**config.mk**
```make
export PLATFORM = asap7
export DESIGN_NAME = hazard_ctrl
export DESIGN_NICKNAME = d
export VERILOG_FILES = /design/src/rtl/hazard_ctrl.sv
export SDC_FILE = /design/constraint.sdc
export NUM_CORES = 1
export LEC_CHECK = 0
export ABC_CLOCK_PERIOD_IN_PS = 295
export BUFFER_PORTS_ARGS = -buffer_cell BUFx2_ASAP7_75t_R
export CORE_MARGIN = 1
export CORE_UTILIZATION = 36
export CORNER = WC
export CTS_CLUSTER_DIAMETER = 10
export DETAILED_ROUTE_END_ITERATION = 12
export GPL_TIMING_DRIVEN = 1
export HOLD_SLACK_MARGIN = 10.0
export PLACE_DENSITY = 0.76
export SLEW_MARGIN = 5
export SYNTH_ARGS = -nofsm -noshare
export SYNTH_HDL_FRONTEND = slang
export SYNTH_SLANG_ARGS = --single-unit
```
**constraint.sdc**
```tcl
# times in ps, capacitances in fF
create_clock -name clk -period 295 [get_ports clk]
set_input_delay 44.25 -clock clk [delete_from_list [all_inputs] [get_ports clk]]
set_output_delay 44.25 -clock clk [all_outputs]
set_load 1 [all_outputs]
```
**src/rtl/hazard_ctrl.sv**
```systemverilog
// hazard_ctrl -- pipeline hazard detection for a 5-stage MIPS-style core.
//
// Decides each cycle whether the instruction in ID must be held. Two causes:
//   - data hazard: an ID source register is written by the EX or MEM
//     instruction, and that result is not ready in time (Tuse < Tnew);
//   - mult/div hazard: the ID instruction touches HI/LO while the
//     multiply/divide unit is busy or is being started from EX.
// On a stall the PC and IF/ID register hold and ID/EX is flushed to a bubble.
//
// Parameters:
//   MULT_CYC  busy duration of mult/multu in cycles (default 5, max 15)
//   DIV_CYC   busy duration of div/divu in cycles   (default 10, max 15)
//
// Ports:
//   clk                    clock, all state updates on posedge
//   reset                  synchronous active-low reset
//   D_rs, D_rt             ID source register numbers
//   D_Tuse_rs, D_Tuse_rt   cycles until ID needs rs/rt (3 = never used)
//   D_md_use               ID instruction uses the mult/div unit or HI/LO
//   E_wa, M_wa             EX/MEM destination register (0 = none)
//   E_Tnew, M_Tnew         cycles until EX/MEM result is forwardable
//   E_md_start             EX holds mult/multu/div/divu
//   E_md_is_div            qualifies E_md_start: 1 = div/divu
//   PC_EN, ID_EN           PC / IF-ID write enables (low on stall)
//   EX_FLUSH               bubble into ID/EX (high on stall)
//   md_busy                mult/div unit busy (from the countdown register)
//   stall_cnt              stalled-cycle count
//
// Build option: define HAZARD_STALL_CNT_EN to instantiate the saturating
// stall counter; otherwise stall_cnt is tied to zero.

module hazard_ctrl #(
  parameter int MULT_CYC = 5,
  parameter int DIV_CYC  = 10
) (
  input  logic        clk,
  input  logic        reset,
  input  logic [4:0]  D_rs,
  input  logic [4:0]  D_rt,
  input  logic [1:0]  D_Tuse_rs,
  input  logic [1:0]  D_Tuse_rt,
  input  logic        D_md_use,
  input  logic [4:0]  E_wa,
  input  logic [4:0]  M_wa,
  input  logic [1:0]  E_Tnew,
  input  logic [1:0]  M_Tnew,
  input  logic        E_md_start,
  input  logic        E_md_is_div,
  output logic        PC_EN,
  output logic        ID_EN,
  output logic        EX_FLUSH,
  output logic        md_busy,
  output logic [31:0] stall_cnt
);

  localparam logic [3:0] MULT_LOAD = 4'(MULT_CYC);
  localparam logic [3:0] DIV_LOAD  = 4'(DIV_CYC);

  logic       stall_rs;
  logic       stall_rt;
  logic       md_stall;
  logic       stall;
  logic [3:0] md_cnt_q;
  logic [3:0] md_cnt_d;

  assign md_busy = (md_cnt_q != 4'd0);

  // Register $0 is hard-wired zero, so it never creates a dependency.
  // Tuse=3 can never be below a Tnew of at most 2, so it needs no special case.
  always_comb begin
    stall_rs = (D_rs != 5'd0) &&
               (((D_rs == E_wa) && (D_Tuse_rs < E_Tnew)) ||
                ((D_rs == M_wa) && (D_Tuse_rs < M_Tnew)));
    stall_rt = (D_rt != 5'd0) &&
               (((D_rt == E_wa) && (D_Tuse_rt < E_Tnew)) ||
                ((D_rt == M_wa) && (D_Tuse_rt < M_Tnew)));
    md_stall = D_md_use && (md_busy || E_md_start);
    stall    = stall_rs || stall_rt || md_stall;
    PC_EN    = !stall;
    ID_EN    = !stall;
    EX_FLUSH = stall;
  end

  // A start while the unit is already counting is ignored; the running
  // operation keeps its original completion time.
  always_comb begin
    md_cnt_d = md_cnt_q;
    if (E_md_start && (md_cnt_q == 4'd0)) begin
      md_cnt_d = E_md_is_div ? DIV_LOAD : MULT_LOAD;
    end else if (md_cnt_q != 4'd0) begin
      md_cnt_d = md_cnt_q - 4'd1;
    end
  end

  always_ff @(posedge clk) begin
    if (!reset) begin
      md_cnt_q <= 4'd0;
    end else begin
      md_cnt_q <= md_cnt_d;
    end
  end

`ifdef HAZARD_STALL_CNT_EN
  logic [31:0] stall_cnt_q;
  logic [31:0] stall_cnt_d;

  always_comb begin
    stall_cnt_d = stall_cnt_q;
    if (stall && (stall_cnt_q != 32'hFFFF_FFFF)) begin
      stall_cnt_d = stall_cnt_q + 32'd1;
    end
  end

  always_ff @(posedge clk) begin
    if (!reset) begin
      stall_cnt_q <= 32'd0;
    end else begin
      stall_cnt_q <= stall_cnt_d;
    end
  end

  assign stall_cnt = stall_cnt_q;
`else
  assign stall_cnt = 32'd0;
`endif

endmodule

```
# Yosys cells after proc, flatten, opt, wreduce, memory -nomap -nowiden
# Cells that the tools add are included.
[totals]
register_bits = 4
input_bits = 33
out_inout_bits = 36
wordCells = 32
[op_classes]
addsub = 1
magnitude_cmp = 4
eq_ne = 4
n_mux = 3
reduce_logical = 19
[ops]
columns = ["cell", "n"]
rows = [
  ["5-bit equality test", 4],
  ["4-bit two-way mux", 3],
  ["5-bit nonzero test", 2],
  ["1-bit logical AND", 8],
  ["2-bit < comparator", 4],
  ["1-bit logical OR", 5],
  ["4-bit logical NOT", 1],
  ["4-bit nonzero test", 1],
  ["4-bit by 1-bit subtractor with 4-bit output, second input constant", 1],
  ["2-bit nonzero test", 1],
  ["1-bit logical NOT", 1],
]

# Longest topological paths before layout
# Gate-level depths: netlist (run 1).
[logic_depth]
word_depth = 7
mapped_depth = 6
ltp_nobuf = 5

# Worst setup path before layout (run 1)
# Ideal clock, no wire load.
[synth_timing]
path_kind = "register -> output"
from = "register md_cnt_q[0]"
to = "output port PC_EN"
arrival_time_ps = 271.4
required_time_ps = 250.8
slack_ps = -20.6
stages_incl_launch_ff = 6
n_path_buf = 1
path_cell_list = "DFFHQNx1 AND3x4 NAND2x2 OA21x2 AOI221x1 BUFx2"
[synth_between]
elab_chain_len = 5
[synth_rtl]
columns = ["item", "line", "rtl"]
rows = [
  ["from (decl)", "63", "logic [3:0] md_cnt_q;"],
  ["from (signal assigned)", "99", "md_cnt_q <= md_cnt_d;"],
  ["4-bit nonzero test", "66", "assign md_busy = (md_cnt_q != 4'd0);"],
  ["named net md_busy", "52", "output logic md_busy,"],
  ["1-bit logical OR", "77", "md_stall = D_md_use && (md_busy || E_md_start);"],
  ["1-bit logical AND", "77", ""],
  ["1-bit logical OR", "78", "stall = stall_rs || stall_rt || md_stall;"],
  ["1-bit logical NOT", "-", ""],
  ["to (decl)", "49", "output logic PC_EN,"],
]
# The timed path passes the listed nets, and every way through them passes these cells.

# Worst setup path after layout (run 1)
[layout_timing]
from = "register md_cnt_q[2]"
to = "output port EX_FLUSH"
[layout_between]
elab_chain_len = 4
[layout_rtl]
columns = ["item", "line", "rtl"]
rows = [
  ["4-bit nonzero test", "66", ""],
  ["1-bit logical OR", "77", ""],
  ["1-bit logical AND", "77", ""],
  ["1-bit logical OR", "78", ""],
  ["to (decl)", "51", "output logic EX_FLUSH,"],
]
# No other way between the ends.

==> impl_results.md, run 1 <==
- Synth Register Bits: 4
- Gr usage total: 5.36%
- Initial DRC Count: 3
- Die Y: 7.56 um
- # DRC: 0
- Master of the slowest instance on the critical path: DFFHQNx1
- Post-Syn Instances: 98
- Largest net degree at the start of global routing: 5
- CTS tree: done
- Syn Std Cell Area: 11.1 um2
- Row count: 20
- CTS Buf Count: 3
- Die area: 57.2 um2
- Ant diodes: 0
- Final Cycle Share: 122%
- Placed inst area: 14.4 um2
- Routed Antenna Nets: 0
- Clock Sink Count: 4
- Synth unique cells: 23
- Critical Setup Path Class: flip-flop to output port
- Placer congestion estimate: 0.487
- Biggest regs: md_cnt_q: 4 flops
- Seq/Total Area, Yosys: 10.5%
- Design Area, Final: 14.8 um2
- Clock transition at path regs: 13 ps
- DR top layer: M5
- CORE AREA: 29.7 um2
- Worst path max stage delay: 82 ps
- Max-slew headroom: 83.2%
- Shortest period the worst path allows: 359 ps
- Worst setup margin: -64.4 ps
- Number of flip-flops in the largest register: 4
- M2 WL: 62 um
- WL per Instance: 1.31 um
- Max clock buf depth: 2
- Largest cells by area after synthesis: BUFx2 (22%), XNOR2x2 (16%), XNOR2x1 (16%)
- Commonest non-fill, non-tap cells in the layout: BUFx2 (45), TIELOx1 (32), XNOR2x2 (11), XNOR2x1 (10)
- I/O Buffers: 36
- Detail Placement HPWL: 239 um
- Initial Util: 37.5%
- Setup crit end kind: output port
- Avg Cell Area, Syn: 0.114 um2
- Crit path cell chain: AND3x4, NAND2x2, OA21x2, AO221x2, BUFx3
- Nets@finish: 179
- Critical Path RT: 251 ps
- Total power: 118 uW
- Crit path launch type: flip-flop
- Leak: 0.139 uW
- Worst Path Buf+Inv: 1
- Final hold vios: 0
- Share of layout cells above drive strength 1: 52.8%
- Clock latency on the worst-skew pair: 49 ps
- DRT Pass-1 Iters: 2
- Hold WC Path Type: input pin to flip-flop
- Routed Wire Length: 241 um
- Synth warn: 1
- Worst IR drop on VDD: 4.38 mV
- CP delay by family, top: compound AO/OA/AOI/OAI gates
- M4 routed WL: 27 um
- Status: finished with violations
- Crit-path max FO: 2
- Critical path launch point: md_cnt_q[2]
- Max-slew violations: 0
- R2R Path Start: md_cnt_q[1]
- Worst slew pin tran: 53.6 ps
- Area growth syn-to-layout: 32.9%
- Crit path arrival time: 315 ps
- Vias per cell: 4.79
- CTS root buf: BUFx2
- Io pins: 69
- CTS H-tree depth: 1
- Max Cap Violations: 0
- Number of global-route vias before repair: 1031
- RSZ-0062 raised after global routing: yes
- Vias: 881
- Worst slack at placement: -40.1 ps
- Power density cells: 7940 mW/mm2
- Synth top area share: 21.6%
- FMAX: 2.78 GHz
- Hold Crit Start: reset
- Failing checks: negative setup slack
- Biggest register: md_cnt_q
- Grt total ovfl: 0
- Die X: 7.56 um
- Setup violators final: 5
- Worst Skew: 2.06 ps
- Yosys top cell by area: BUFx2
- Detail Route M3 WL: 119 um
- Commonest non-fill, non-tap cell in the layout: BUFx2
- Global-route wire length before repair: 403 um
==> power breakdown <==
group / switching, uW / total [uW] / internal, uW
logic: 31.0 / 80.6 / 49.5
clock network: 4.56 / 12.5 / 7.94
registers: 2.97 / 24.4 / 21.4
total: 38.5 / 118 / 78.9
==> worst paths after layout <==
path	endpoint	slack [ps]	cells past startpoint
min reg2reg	md_cnt_q[0]	121	2
max reg2reg	md_cnt_q[2]	-0.8	6
min	md_cnt_q[2]	30	2
max	EX_FLUSH	-64	5
==> Yosys cell counts (all sizes together) <==
library cell  instances
AOI221                1
MAJ                   2
AND4                  3
AO21                  4
INV                   5
NOR2                  2
AND3                  4
DFFHQN                4
AND5                  2
TIELO                 1
AO22                  2
BUF                  33
XNOR2                21
AND2                  5
OA211                 1
NAND2                 1
OA21                  4
AO221                 1
OR5                   2
==> timing repair <==
action | in CTS | in global routing
hold buffers | 0 | 0
resized for setup | 3 | 0
setup endpoints to repair | 4 | 7
pin swaps | 3 | 1
setup buffers | 2 | 0
==> area by class of cell <==
cell class	instances	area, um2
Fill cell	185	14.9
Multi-Input combinational cell	55	7.30
Timing Repair Buffer	45	3.32
Tie cell	32	1.40
Sequential cell	4	1.17
Tap cell	40	1.17
Clock buffer	3	0.219
Inverter	5	0.219
==> logic make-up after synthesis <==
logic type	after synthesis	share of synthesized area [%]
compound gates	13	13.6
xor+xnor	21	31.5
fa+ha+maj	2	2.36
buf+inv	38	23.6
flops	4	10.5
other cells	1	0.393
simple gates	19	18.1
==> worst register-to-register path: stages (launching register included) <==
cell and delay, ps:
DFFHQNx1 81, AND3x4 53, NAND2x2 16, BUFx2 30, BUFx2 28, AO21x1 29
AND3x1 39
==> routing by layer <==
layer | vias to the layer above | GRT usage, %
M2 | 414 | 7.89
M6 | 0 | 0
M5 | 0 | 3.78
M1 | 344 | -
M3 | 79 | 11.4
M4 | 44 | 3.28
M7 | - | 0
==> through the flow <==
step	util (%)	hold slack, ps	std cells	setup TNS [ps]
6_report	49.8	29.6	184	-201
5_1_grt	49.8	27.0	184	-285
4_1_cts	49.8	28.6	184	-224
3_5_place_dp	48.4	82.8	179	-110
3_3_place_gp	48.4	81.3	179	-107
2_1_floorplan	-	47.1	129	-20.1
No activity file was read; power rests on OpenSTA's default activity.
==> run 2, diff against run 1 <==
Settings changed: ABC_AREA from default to 1, PLACE_DENSITY 0.76 to 0.71, SLEW_MARGIN 5 to 20.
==> run 2 against run 1 <==
  * The run still ends with negative setup slack unresolved
  * First-iteration DRC count up 33%
  * Total power up 51%
  * Setup slack worse by 35 ps
  * Non-clock buffer count up 15
  * Synthesized cell count up 37%
  * Worst hold slack better by 3.5 ps
  * Combinational power up 71%
  * Cell count up 30%
  * Critical path depth up 4
  * Synthesized area up 25%
  * Critical endpoint unchanged
  * Highest routed layer unchanged
==> impl_results.md, run 2 <==
- Critical R2R Capture: md_cnt_q[2]
- WHS Path Cells: 3
- Design Area, Final: 19.3 um2
- CTS Buf Count: 3
- FMAX: 2.54 GHz
- Crit path arrival time: 350 ps
- Seq/Total Area, Yosys: 8.37%
- Syn Std Cell Area: 13.9 um2
- Worst slew pin tran: 55.1 ps
- Largest net degree at the start of global routing: 5
- Post-synth ARST share: 0%
- Clock transition at path regs: 14 ps
- RSZ-0062 raised after global routing: yes
- M4 routed WL: 34 um
- Worst Skew: 1.87 ps
- Crit-path max FO: 2
- Gr usage total: 5.49%
- Routed Antenna Nets: 0
- Biggest register: md_cnt_q
- Largest cells by area after synthesis: BUFx2 (17%), XNOR2x2 (13%), NAND2x1 (9.4%)
- M2 WL: 99 um
- Critical Setup Path Class: flip-flop to output port
- Final hold slack: 33.1 ps
- Die Y: 8.22 um
- I/O Buffers: 36
- CTS tree: done
- Master of the slowest instance on the critical path: DFFHQNx1
- Max Cap Violations: 0
- Setup crit end kind: output port
- Top cells by count, synth: BUFx2 (33), INVx1 (19), NAND2x1 (15), NOR2x1 (11), XNOR2x2 (11)
- Synth top area share: 17.3%
- Failing checks: negative setup slack
- CP delay by family, top: simple AND/OR/NAND/NOR gates
- FF-to-FF path depth: 11
- Synth warn: 1
- Max-slew headroom: 82.8%
- Avg Cell Area, Syn: 0.104 um2
- Biggest regs: md_cnt_q: 4 flops
- Initial DRC Count: 4
- Leak: 0.191 uW
- Commonest non-fill, non-tap cell in the layout: BUFx2
- Commonest non-fill, non-tap cells in the layout: BUFx2 (50), TIELOx1 (32), INVx1 (19), NAND2x1 (15)
- Hold WC Path Type: input pin to flip-flop
- Grt total ovfl: 0
- R2R Path Start: md_cnt_q[0]
- Setup tns final: -584 ps
- Worst path max stage delay: 89 ps
- Initial Util: 38.1%
- Most used DFF post-synth: DFFHQNx1
- Power density cells: 9210 mW/mm2
- DRT Pass-1 Iters: 2
- Number of global-route vias before repair: 1225
- Critical Path RT: 251 ps
- Worst setup margin: -99.2 ps
- Clock Sink Count: 4
- Worst slack at placement: -48.7 ps
- Shortest period the worst path allows: 394 ps
- Hold EP: md_cnt_q[2]
- Die X: 8.22 um
- CORE AREA: 36.6 um2
- Number of flip-flops in the largest register: 4
- Detail Route M3 WL: 114 um
- Setup violators final: 8
- Worst path most repeated cell: NAND2x2
- Nets@finish: 230
- Max-slew violations: 0
- Worst IR drop on VDD: 4.30 mV
- Placed inst area: 18.3 um2
- Hold Crit Start: reset
- Status: finished with violations
- Worst R2R Setup Slack: -68 ps
- Final hold vios: 0
- Io pins: 69
- Worst Path Buf+Inv: 3
- Vias: 1128
- Synth Register Bits: 4
- Routed Wire Length: 282 um
- Detail Placement HPWL: 271 um
- Yosys top cell by area: BUFx2
- Placer congestion estimate: 0.493
- Max clock buf depth: 2
- Ant diodes: 0
- Row count: 22
- Global-route wire length before repair: 471 um
- CTS H-tree depth: 1
- Die area: 67.6 um2
- Synth unique cells: 25
- Area growth syn-to-layout: 38.7%
- # DRC: 0
- Clock latency on the worst-skew pair: 50 ps
- Crit path cell chain: NAND2x2, INVx4, NAND2x2, NOR2x2, INVx6, OA21x2, AOI21x1, NAND2x2, BUFx3
- CTS root buf: BUFx2
- Final Cycle Share: 134%
- Post-Syn Instances: 134
- Vias per cell: 4.72
- Crit path launch type: flip-flop
- WL per Instance: 1.18 um
- Share of layout cells above drive strength 1: 46.2%
- Most common cell in the netlist: BUFx2
[run 2: cell types whose count changed after synthesis, moves of 3 or more]
cell | before | now
XOR2x2 | 0 | 4
NOR2x1 | 2 | 11
AND2x2 | 5 | 2
AO21x1 | 4 | 0
INVx1 | 5 | 19
NOR3x1 | 0 | 4
OA21x2 | 4 | 1
OAI21x1 | 0 | 3
AOI22x1 | 0 | 5
NAND2x1 | 0 | 15
XNOR2x1 | 10 | 0
AOI21x1 | 0 | 5
NAND2x2 | 1 | 4
[run 2: worst max-delay path by stage]
stage           startpoint  endpoint  cells after the start
2_1_floorplan  md_cnt_q[0]     PC_EN                      8
3_3_place_gp   md_cnt_q[1]  EX_FLUSH                      9
3_5_place_dp   md_cnt_q[1]  EX_FLUSH                      9
4_1_cts        md_cnt_q[0]  EX_FLUSH                      9
5_1_grt        md_cnt_q[0]  EX_FLUSH                      9
6_report       md_cnt_q[0]  EX_FLUSH                      9
[run 2: cell families (layout without fill, tap and decap cells)]
kind of cell	Yosys count	after routing	share of synthesized area [%]
buffers and inverters	55	85	25.2
and+or+nand+nor	41	41	31.6
AOI/OAI and AO/OA	18	18	17.3
xor gates and xnor gates	15	15	17.3
DFF	4	4	8.37
other	1	32	0.314
[run 2: per-stage QoR]
step | utilization [%] | total power, uW | instances
2_1_floorplan | - | 99.7 | 165
3_3_place_gp | 50.0 | 131 | 231
3_5_place_dp | 50.0 | 131 | 231
4_1_cts | 51.9 | 161 | 237
5_1_grt | 52.9 | 186 | 239
6_report | 52.9 | 178 | 239
[run 2: power breakdown]
part,internal [uW],switching [uW]
sequential,22.4,4.81
combinational,77.6,60.4
clock,7.94,4.68
total,108,69.9
[run 2: cell type report]
class | instances | area (um2)
clock buffers | 3 | 0.219
fillers | 232 | 17.2
inverters | 22 | 1.11
multi-input cells | 74 | 9.21
flip-flops and latches | 4 | 1.17
well taps | 44 | 1.28
tie cells | 32 | 1.40
repair buffers | 60 | 4.94
[run 2: repair_timing]
item | 4_1_cts | 5_1_grt
hold buffers | 0 | 0
pin swaps | 2 | 1
setup endpoints to repair | 8 | 8
setup buffers | 3 | 3
gates resized for setup | 11 | 8
[run 2: metal layers]
| metal | vias to the layer above | part of all wire (%) | GRT usage [%] |
|---|---|---|---|
| M1 | 472 | - | - |
| M2 | 538 | 35 | 10.0 |
| M3 | 79 | 40 | 10.0 |
| M4 | 39 | 12 | 3.01 |
| M5 | 0 | 12 | 4.32 |
| M6 | 0 | 0 | 0 |
| M7 | - | 0 | 0 |
[run 2: worst register-to-register path: cells and delay by family (launching register included)]
family	cells	stage delay [ps]
flip-flops	1	89
buffers and inverters	6	124
AND/OR/NAND/NOR	4	103
AO/OA/AOI/OAI	1	25
